--- config.mk ---
export PLATFORM = ihp-sg13g2
export DESIGN_NAME = debounce_scheduler_flat
export DESIGN_NICKNAME = d
export VERILOG_FILES = /design/src/rtl/debounce_pkg.sv /design/src/rtl/debounce_scheduler_if.sv /design/src/rtl/debounce_scheduler_tick_gen.sv /design/src/rtl/debounce_scheduler.sv /design/src/flat_wrapper.sv
export SDC_FILE = /design/constraint.sdc
export NUM_CORES = 1
export LEC_CHECK = 0
export ABC_AREA = 1
export BUFFER_PORTS_ARGS = -buffer_cell sg13g2_buf_2
export CAP_MARGIN = 0
export CELL_PAD_IN_SITES_DETAIL_PLACEMENT = 1
export CELL_PAD_IN_SITES_GLOBAL_PLACEMENT = 2
export CORE_ASPECT_RATIO = 0.7
export CORE_MARGIN = 20
export CORE_UTILIZATION = 35
export CTS_CLUSTER_SIZE = 8
export DETAILED_ROUTE_END_ITERATION = 10
export GPL_TIMING_DRIVEN = 0
export MAX_ROUTING_LAYER = Metal4
export PLACE_DENSITY = 0.73
export REMOVE_ABC_BUFFERS = 1
export SETUP_SLACK_MARGIN = 0.1
export SKIP_LAST_GASP = 1
export SLEW_MARGIN = 20
export SYNTH_ARGS = -nofsm -noshare
export SYNTH_HDL_FRONTEND = slang
export SYNTH_HIERARCHICAL = 1
export SYNTH_SLANG_ARGS = --single-unit
--- constraint.sdc ---
create_clock -name i_clk -period 2 [get_ports i_clk]
set_clock_uncertainty 0.15 [all_clocks]
set_input_delay 0.5 -clock i_clk [delete_from_list [all_inputs] [get_ports i_clk]]
set_output_delay 0.5 -clock i_clk [all_outputs]
set_load 0.005 [all_outputs]
--- src/rtl/debounce_pkg.sv ---
// Shared types and helpers for the time-multiplexed debounce scheduler.
package debounce_pkg;

  typedef enum logic [1:0] {IDLE, INIT, RUN} t_sched_state;

  // Width of a per-channel agreement counter able to hold 0..scale.
  function automatic int unsigned cnt_width(input int unsigned scale);
    return $clog2(scale + 1);
  endfunction

endpackage

--- src/rtl/debounce_scheduler_if.sv ---
// Pad-side inputs and debounced outputs of the debounce scheduler.
interface debounce_scheduler_if #(
  parameter int unsigned p_channels = 4
);

  logic [p_channels-1:0] i_in;
  logic                  i_en;
  logic [p_channels-1:0] o_out;
  logic [p_channels-1:0] o_rise;
  logic [p_channels-1:0] o_fall;
  logic                  o_ready;

  modport master (
    output i_in,
    output i_en,
    input  o_out,
    input  o_rise,
    input  o_fall,
    input  o_ready
  );

  modport slave (
    input  i_in,
    input  i_en,
    output o_out,
    output o_rise,
    output o_fall,
    output o_ready
  );

endinterface

--- src/rtl/debounce_scheduler_tick_gen.sv ---
// Prescaler: one-cycle tick every p_prescale enabled clocks; frozen while i_en is low.
module tick_gen #(
  parameter int unsigned p_prescale = 16
) (
  input  logic i_clk,
  input  logic i_rst,
  input  logic i_en,
  output logic o_tick
);

  localparam int unsigned PreW = (p_prescale > 1) ? $clog2(p_prescale) : 1;
  localparam logic [PreW-1:0] Last = PreW'(p_prescale - 1);

  logic [PreW-1:0] count_q, count_d;

  always_comb begin
    count_d = count_q;
    if (i_en) begin
      count_d = (count_q == Last) ? '0 : count_q + 1'b1;
    end
  end

  always_ff @(posedge i_clk or posedge i_rst) begin
    if (i_rst) begin
      count_q <= '0;
    end else begin
      count_q <= count_d;
    end
  end

  assign o_tick = i_en && (count_q == Last);

endmodule

--- src/rtl/debounce_scheduler.sv ---
// Round-robin debounce: one shared hysteresis engine services one channel per prescaler tick.
module debounce_scheduler
  import debounce_pkg::*;
#(
  parameter int unsigned p_channels = 4,
  parameter int unsigned p_scale    = 5,
  parameter int unsigned p_prescale = 16
) (
  input logic                 i_clk,
  input logic                 i_rst,
  debounce_scheduler_if.slave bus
);

  localparam int unsigned CntW = cnt_width(p_scale);
  localparam int unsigned ChW  = (p_channels > 1) ? $clog2(p_channels) : 1;
  localparam logic [ChW-1:0]  LastCh    = ChW'(p_channels - 1);
  localparam logic [CntW-1:0] ScaleLast = CntW'(p_scale - 1);

  t_sched_state state_q, state_d;

  logic                  tick;
  logic [p_channels-1:0] sync1_q, s_q;
  logic [ChW-1:0]        ch_q, ch_d;
  logic [p_channels-1:0] stable_q, stable_d;
  logic [CntW-1:0]       cnt_q [p_channels];
  logic [CntW-1:0]       cnt_d [p_channels];
  logic [p_channels-1:0] rise_q, rise_d, fall_q, fall_d;
  logic                  ready_q;
  logic                  init_svc, run_svc, ready_set;
  logic                  cur_s;

  tick_gen #(
    .p_prescale (p_prescale)
  ) u_tick_gen (
    .i_clk  (i_clk),
    .i_rst  (i_rst),
    .i_en   (bus.i_en),
    .o_tick (tick)
  );

  // Two-flop synchronizer; everything downstream sees only s_q.
  always_ff @(posedge i_clk or posedge i_rst) begin
    if (i_rst) begin
      sync1_q <= '0;
      s_q     <= '0;
    end else begin
      sync1_q <= bus.i_in;
      s_q     <= sync1_q;
    end
  end

  always_ff @(posedge i_clk or posedge i_rst) begin
    if (i_rst) begin
      state_q <= IDLE;
    end else begin
      state_q <= state_d;
    end
  end

  always_comb begin
    state_d = state_q;
    case (state_q)
      IDLE:    state_d = INIT;
      INIT:    if (tick && (ch_q == LastCh)) state_d = RUN;
      RUN:     state_d = RUN;
      default: state_d = IDLE;
    endcase
  end

  always_comb begin
    init_svc  = (state_q == INIT) && tick;
    run_svc   = (state_q == RUN) && tick;
    ready_set = init_svc && (ch_q == LastCh);
  end

  assign cur_s = s_q[ch_q];

  always_comb begin
    ch_d = ch_q;
    if (init_svc || run_svc) begin
      ch_d = (ch_q == LastCh) ? '0 : ch_q + 1'b1;
    end
  end

  // Shared engine: only the pointed-to channel's level/counter can change this cycle.
  always_comb begin
    stable_d = stable_q;
    cnt_d    = cnt_q;
    rise_d   = '0;
    fall_d   = '0;
    if (init_svc) begin
      stable_d[ch_q] = cur_s;
      cnt_d[ch_q]    = '0;
    end else if (run_svc) begin
      if (cur_s == stable_q[ch_q]) begin
        cnt_d[ch_q] = '0;
      end else if (cnt_q[ch_q] == ScaleLast) begin
        stable_d[ch_q] = cur_s;
        cnt_d[ch_q]    = '0;
        rise_d[ch_q]   = cur_s;
        fall_d[ch_q]   = ~cur_s;
      end else begin
        cnt_d[ch_q] = cnt_q[ch_q] + 1'b1;
      end
    end
  end

  always_ff @(posedge i_clk or posedge i_rst) begin
    if (i_rst) begin
      ch_q     <= '0;
      stable_q <= '0;
      cnt_q    <= '{default: '0};
      rise_q   <= '0;
      fall_q   <= '0;
      ready_q  <= 1'b0;
    end else begin
      ch_q     <= ch_d;
      stable_q <= stable_d;
      cnt_q    <= cnt_d;
      rise_q   <= rise_d;
      fall_q   <= fall_d;
      if (ready_set) ready_q <= 1'b1;
    end
  end

  assign bus.o_out   = stable_q;
  assign bus.o_rise  = rise_q;
  assign bus.o_fall  = fall_q;
  assign bus.o_ready = ready_q;

endmodule

--- src/flat_wrapper.sv ---
// flat-port wrapper written by rule: the top's interface ports become plain ports
module debounce_scheduler_flat import debounce_pkg::*;
#(
  parameter int unsigned p_channels = 4,
  parameter int unsigned p_scale    = 5,
  parameter int unsigned p_prescale = 16
)
  (i_clk, i_rst, bus_i_in, bus_i_en, bus_o_out, bus_o_rise, bus_o_fall, bus_o_ready);
  debounce_scheduler_if #(.p_channels(p_channels)) bus_i ();
  input logic i_clk;
  input logic i_rst;
  input wire logic [$bits(bus_i.i_in)-1:0] bus_i_in;
  input wire logic [$bits(bus_i.i_en)-1:0] bus_i_en;
  output wire logic [$bits(bus_i.o_out)-1:0] bus_o_out;
  output wire logic [$bits(bus_i.o_rise)-1:0] bus_o_rise;
  output wire logic [$bits(bus_i.o_fall)-1:0] bus_o_fall;
  output wire logic [$bits(bus_i.o_ready)-1:0] bus_o_ready;
  assign bus_i.i_in = bus_i_in;
  assign bus_i.i_en = bus_i_en;
  assign bus_o_out = bus_i.o_out;
  assign bus_o_rise = bus_i.o_rise;
  assign bus_o_fall = bus_i.o_fall;
  assign bus_o_ready = bus_i.o_ready;
  debounce_scheduler #(.p_channels(p_channels), .p_scale(p_scale), .p_prescale(p_prescale)) u_core (.i_clk(i_clk), .i_rst(i_rst), .bus(bus_i));
endmodule
==> flow_summary.yaml, run 1 <==
floorplanning:
  taps: 0
  die_h_um: 123
  die_w_um: 158
  rows: 21
  die_area_sq_um: 19300
  io_pins: 20
  start_util_pct: 36.5
  core_sq_um: 9340
global_routing:
  antenna_found_initial: 0
  grt_pass1_vias: 1487
  grt_pass1_wl_um: 9130
  grtUsageTotal_pct: 6.05
  grt_overflow: 0
  grt_max_degree: 9
timing:
  slew_violations: 0
  rsz0062_at_grt: "false"
  fin_ws_ps: 262
  fin_crit_sh_pct: 86.9
  tns_ps: 0
  slew_headroom_pct: 89.4
  hold_viol: 0
  min_period_ps: 1740
  drv_fanout: 0
  worst_pin_slew_ps: 267
  setup_viol: 0
  fmax_mhz: 575
yosys:
  ys_ff_latch: 41
  yosysMostFrequentCell: "nand2_1"
  synth_top_area_share_pct: 59.0
  syn_area_sq_um: 3400
  synth_cells: 205
  yosysUniqueCellTypes: 21
  ys_seq_area_share_pct: 59.0
  synth_area_leaders: "dfrbpq_1 59%, nand2_1 11%, nand3_1 5.1%"
  yosysTopAreaCell: "dfrbpq_1"
  synth_commonest_cells: "51 x nand2_1, 41 x dfrbpq_1, 22 x inv_1"
  ys.flop_type: "dfrbpq_1"
  yosysWarnings: 5
  syn_area_per_cell_sq_um: 16.6
run_status:
  status: "finished clean"
detailed_routing:
  dr_wl_metal3_um: 2980
  ant_nets: 0
  drc: 0
  drt_iter0_drc: 37
  drt-metal2-wl_um: 2880
  highest_layer: "Metal4"
  viasPerCell: 5.50
  wl_per_cell_um: 23.6
  metal4WireLength_um: 9
  routed_wl_um: 5860
  vias: 1363
  firstDrtPassIters: 4
setup_path:
  crit_fanout: 6
  cp.required_ps: 1970
  arrival_ps: 1710
  endpoint_kind: "flop"
  startpoint_type: "input pin"
  crit_type: "input pin to flop"
clock_tree:
  cts_root_buffer: "buf_4"
  numCtsBuffers: 9
  numClockSinks: 41
  h-tree-depth: 3
  cts_tree: "built"
  clkTransAtPathRegs_ps: 50
  clock_latency_ps: 240
  ctsHoldBuffers: 0
  clk_path_buf_depth: 2
layout:
  multi_input_area_sq_um: 1180
  nets: 250
  drive_above_1_share_pct: 21.0
  fin_util_pct: 40.3
  syn2layout_area_growth_pct: 10.5
  fillCellCount: 668
  ff_latch_area_sq_um: 2010
  num_antenna_cells: 0
  instances_no_fill: 248
power:
  p_switching_w: 0.000583
  pwr-share-comb_pct: 22.4
  switching_share_pct: 26.5
  p_seq_share_pct: 60.6
  internal_power_w: 0.00162
  vdd_drop_max_mv: 5.44
  p_clk_share_pct: 17.0
  p_per_area_nw_per_um2: 585
  p_leak_nw: 340
  p_total_w: 0.00220
worst_hold_path:
  min_path_type: "flop to flop"
placement:
  dp_slack_ps: 16.2
  dpl.cell_count: 231
  portBuffers: 19
  hpwl_um: 4430
  place_congestion: 0.583
run:
  max_cap_violations: 0
## final cells by class
type,instances,area share (%)
sequential,41,53.4
clock buffer,9,3.47
clock inverter,7,1.01
inverter,25,3.86
multi-input combinational,137,31.5
timing repair buffer,29,6.75
## metal layers
layer | vias to the layer above | GRT usage (%)
Metal1 | 754 | -
Metal2 | 607 | 9.92
Metal3 | 2 | 7.81
Metal4 | 0 | 0
Metal5 | - | -
## stage by stage
step	instance area (sq um)	hold slack (ps)
2_1_floorplan	3330	33.6
3_3_place_gp	3510	35.0
3_5_place_dp	3570	34.8
4_1_cts	3740	46.5
5_1_grt	3760	49.4
6_report	3760	45.7
## what timing repair did
action	in CTS	in global routing
setup buffers	0	1
gates resized for setup	0	2
endpoints found under the setup margin	0	17
endpoints found under the hold margin	0	0
## registers in the layout, summed over array words and instances (netlist names)
name	flops
u_core/bus.o_fall	4
u_core/bus.o_out	4
u_core/bus.o_ready	1
u_core/bus.o_rise	4
u_core/ch_q	2
u_core/cnt_q	12
u_core/s_q	4
u_core/state_q	2
u_core/sync1_q	4
u_core/u_tick_gen/count_q	4
## final timing paths
path | from | endpoint | slack (ps) | cells after the start
max | bus_i_en | u_core/cnt_q[0] | 260 | 11
max reg2reg | u_core/ch_q[1] | u_core/cnt_q[8] | 270 | 13
min | u_core/sync1_q[2] | u_core/s_q[2] | 50 | 0
min reg2reg | u_core/sync1_q[2] | u_core/s_q[2] | 50 | 0
max in group asynchronous | i_rst | u_core/s_q[2] | 770 | 4
min in group asynchronous | i_rst | u_core/u_tick_gen/count_q[0] | 390 | 2
## cells by family after synthesis
family	Yosys count	synth area share (%)
xor gates and xnor gates	5	2.13
AOI/OAI and AO/OA	12	3.20
DFF	41	59.0
buffers and inverters	27	6.29
and+or+nand+nor	120	29.4
## power by group through the flow
stage,logic (W),registers (W),clock network (W)
floorplan,0.000311,0.00136,0
global placement,0.000438,0.00137,0
detailed placement,0.000483,0.00135,0
CTS,0.000485,0.00134,0.000387
global route,0.000554,0.00135,0.000418
finish,0.000493,0.00133,0.000374
## cell usage in the layout (no fill, tap or decap)
cell	instances
inv_2	2
inv_1	29
buf_2	20
nor2_1	21
nor2b_1	2
nor3_1	6
xor2_1	2
nand2_2	14
xnor2_1	3
o21ai_1	4
inv_4	1
a21oi_1	8
dfrbpq_1	41
buf_4	10
nor2b_2	1
buf_1	8
nand2_1	50
nor2_2	3
nand3_1	19
nand2b_1	2
nand4_1	1
nor3_2	1
## worst max-delay path: stages
cell	delay (ps)
buf_2	70
nand2_2	60
nor2b_2	90
nand2_2	70
nor2_1	100
nand2_1	90
nor2_1	140
nor2_1	160
nor2_1	250
nand3_1	140
nand2_1	50
(Power assumes the default switching activity.)
==> run 2, diff against run 1 <==
--- a/config.mk
+++ b/config.mk
@@ -12,16 +12,16 @@
 export CELL_PAD_IN_SITES_GLOBAL_PLACEMENT = 2
 export CORE_ASPECT_RATIO = 0.7
 export CORE_MARGIN = 20
-export CORE_UTILIZATION = 35
+export CORE_UTILIZATION = 39
 export CTS_CLUSTER_SIZE = 8
 export DETAILED_ROUTE_END_ITERATION = 10
 export GPL_TIMING_DRIVEN = 0
 export MAX_ROUTING_LAYER = Metal4
-export PLACE_DENSITY = 0.73
+export PLACE_DENSITY_LB_ADDON = 0.05
 export REMOVE_ABC_BUFFERS = 1
 export SETUP_SLACK_MARGIN = 0.1
 export SKIP_LAST_GASP = 1
-export SLEW_MARGIN = 20
+export SLEW_MARGIN = 10
 export SYNTH_ARGS = -nofsm -noshare
 export SYNTH_HDL_FRONTEND = slang
 export SYNTH_HIERARCHICAL = 1
==> run 2 against run 1 <==
Register-to-register slack got worse by 20 ps. Final cell count stayed put. Critical path depth is 1 higher. Critical path type is now flop to flop. Largest power group unchanged.
==> flow_summary.yaml, run 2 (synthesized netlist as in run 1, its figures left out) <==
floorplanning:
  rows: 19
  core_sq_um: 8000
  io_pins: 20
  taps: 0
  die_w_um: 152
  die_area_sq_um: 17900
  start_util_pct: 42.6
  die_h_um: 118
timing:
  min_period_ps: 1750
  hold_viol: 0
  fmax_mhz: 573
  tns_ps: 0
  fin_crit_sh_pct: 87.3
  fin_ws_ps: 253
  slew_violations: 0
  worst_pin_slew_ps: 249
  timing.hold.ws_ps: 46.8
  drv_fanout: 0
  rsz0062_at_grt: "false"
  setup_viol: 0
  slew_headroom_pct: 90.1
clock_tree:
  clock_latency_ps: 240
  cts_tree: "built"
  clk_path_buf_depth: 2
  h-tree-depth: 3
  clkTransAtPathRegs_ps: 50
  numCtsBuffers: 9
  numClockSinks: 41
  cts_root_buffer: "buf_4"
setup_path:
  crit_type: "flop to flop"
  r2r_end: "u_core/bus.o_out[0]"
  endpoint_kind: "flop"
  reg2regPathDepth: 12
  arrival_ps: 1710
  crit_fanout: 8
  r2r-start: "u_core/ch_q[1]"
  r2r_slack_ps: 250
  setup.worst_path.start: "u_core/ch_q[1]"
  cp.required_ps: 1970
  startpoint_type: "flop"
layout:
  most-common-layout-cells: "51 x nand2_1, 41 x dfrbpq_1, 29 x inv_1"
  largest_register_ffs: 12
  fin_util_pct: 47.1
  syn2layout_area_growth_pct: 10.8
  regMostFlops: "u_core/cnt_q"
  fillCellCount: 549
  final_common_cell: "nand2_1"
  fin_area_sq_um: 3770
  nets: 250
  num_antenna_cells: 0
  drive_above_1_share_pct: 22.2
detailed_routing:
  vias: 1417
  viasPerCell: 5.71
  firstDrtPassIters: 4
  ant_nets: 0
  drc: 0
  wl_per_cell_um: 24.8
  routed_wl_um: 6160
  drt_iter0_drc: 42
global_routing:
  grt_max_degree: 9
  grt_pass1_vias: 1562
  grt_overflow: 0
  antenna_found_initial: 0
  grt_pass1_wl_um: 10000
  grtUsageTotal_pct: 7.11
placement:
  dp_slack_ps: -56.9
  hpwl_um: 4820
  portBuffers: 19
  placed_cell_area_sq_um: 3570
  place_congestion: 0.630
power:
  p_per_area_nw_per_um2: 584
  p_leak_nw: 259
  pwr-share-comb_pct: 22.4
  p_seq_share_pct: 60.8
  internal_power_w: 0.00162
  switching_share_pct: 26.5
  vdd_drop_max_mv: 4.79
  p_switching_w: 0.000582
  p_clk_share_pct: 16.8
worst_hold_path:
  holdCritStartpoint: "u_core/sync1_q[0]"
  whs_path_depth: 0
  hold_end: "u_core/s_q[0]"
  min_path_type: "flop to flop"
run_status:
  status: "finished clean"
run:
  max_cap_violations: 0
[run 2: repair_timing]
| item | CTS | global route |
|---|---|---|
| endpoints found under the hold margin | 0 | 0 |
| setup endpoints to repair | 0 | 22 |
| gates resized for setup | 0 | 5 |
| hold buffers | 0 | 0 |
| setup buffers | 0 | 1 |
[run 2: per-layer routing]
| metal | routed length (um) | share of wire (%) | GRT usage [%] | vias to the layer above |
|---|---|---|---|---|
| Metal3 | 2930 | 48 | 8.91 | 10 |
| Metal5 | 0 | 0 | - | - |
| Metal2 | 3140 | 51 | 11.7 | 648 |
| Metal1 | - | - | - | 759 |
| Metal4 | 89 | 1.4 | 0.104 | 0 |
[run 2: cell type report]
class,count,area [sq um],area share [%]
clock buffer,9,131,3.46
sequential,41,2010,53.3
clock inverter,7,38.1,1.01
multi-input combinational,137,1190,31.6
timing repair buffer,29,256,6.79
inverter,25,145,3.85
[run 2: worst max-delay path, cell delays in order, from the launching register on]
cell	delay [ps]
dfrbpq_1	190
buf_1	200
nor2_2	80
buf_2	130
nand2_1	50
nand2_1	70
nor2_2	150
nand2_1	150
nor3_2	130
nand2_1	90
nand2_2	90
nand3_1	100
nand2_1	50
[run 2: worst max path at each step]
stage                           to  slack, ps  cells past startpoint
2_1_floorplan     u_core/cnt_q[11]        390                     12
3_3_place_gp       u_core/cnt_q[0]         10                     12
3_5_place_dp       u_core/cnt_q[0]        -60                     12
4_1_cts            u_core/cnt_q[1]        110                     11
5_1_grt        u_core/bus.o_out[0]        120                     12
6_report       u_core/bus.o_out[0]        250                     12
[run 2: through the flow]
step                      cells  power [W]
after floorplan             203    0.00167
after global routing        248    0.00232
final                       248    0.00220
after global placement      222    0.00180
after CTS                   247    0.00220
after detailed placement    231    0.00183
[run 2: power groups by stage]
stage	sequential [W]	clock (W)	combinational [W]
detailed placement	0.00135	0	0.000478
global placement	0.00137	0	0.000424
global route	0.00135	0.000416	0.000557
CTS	0.00134	0.000385	0.000480
floorplan	0.00136	0	0.000311
finish	0.00134	0.000370	0.000494
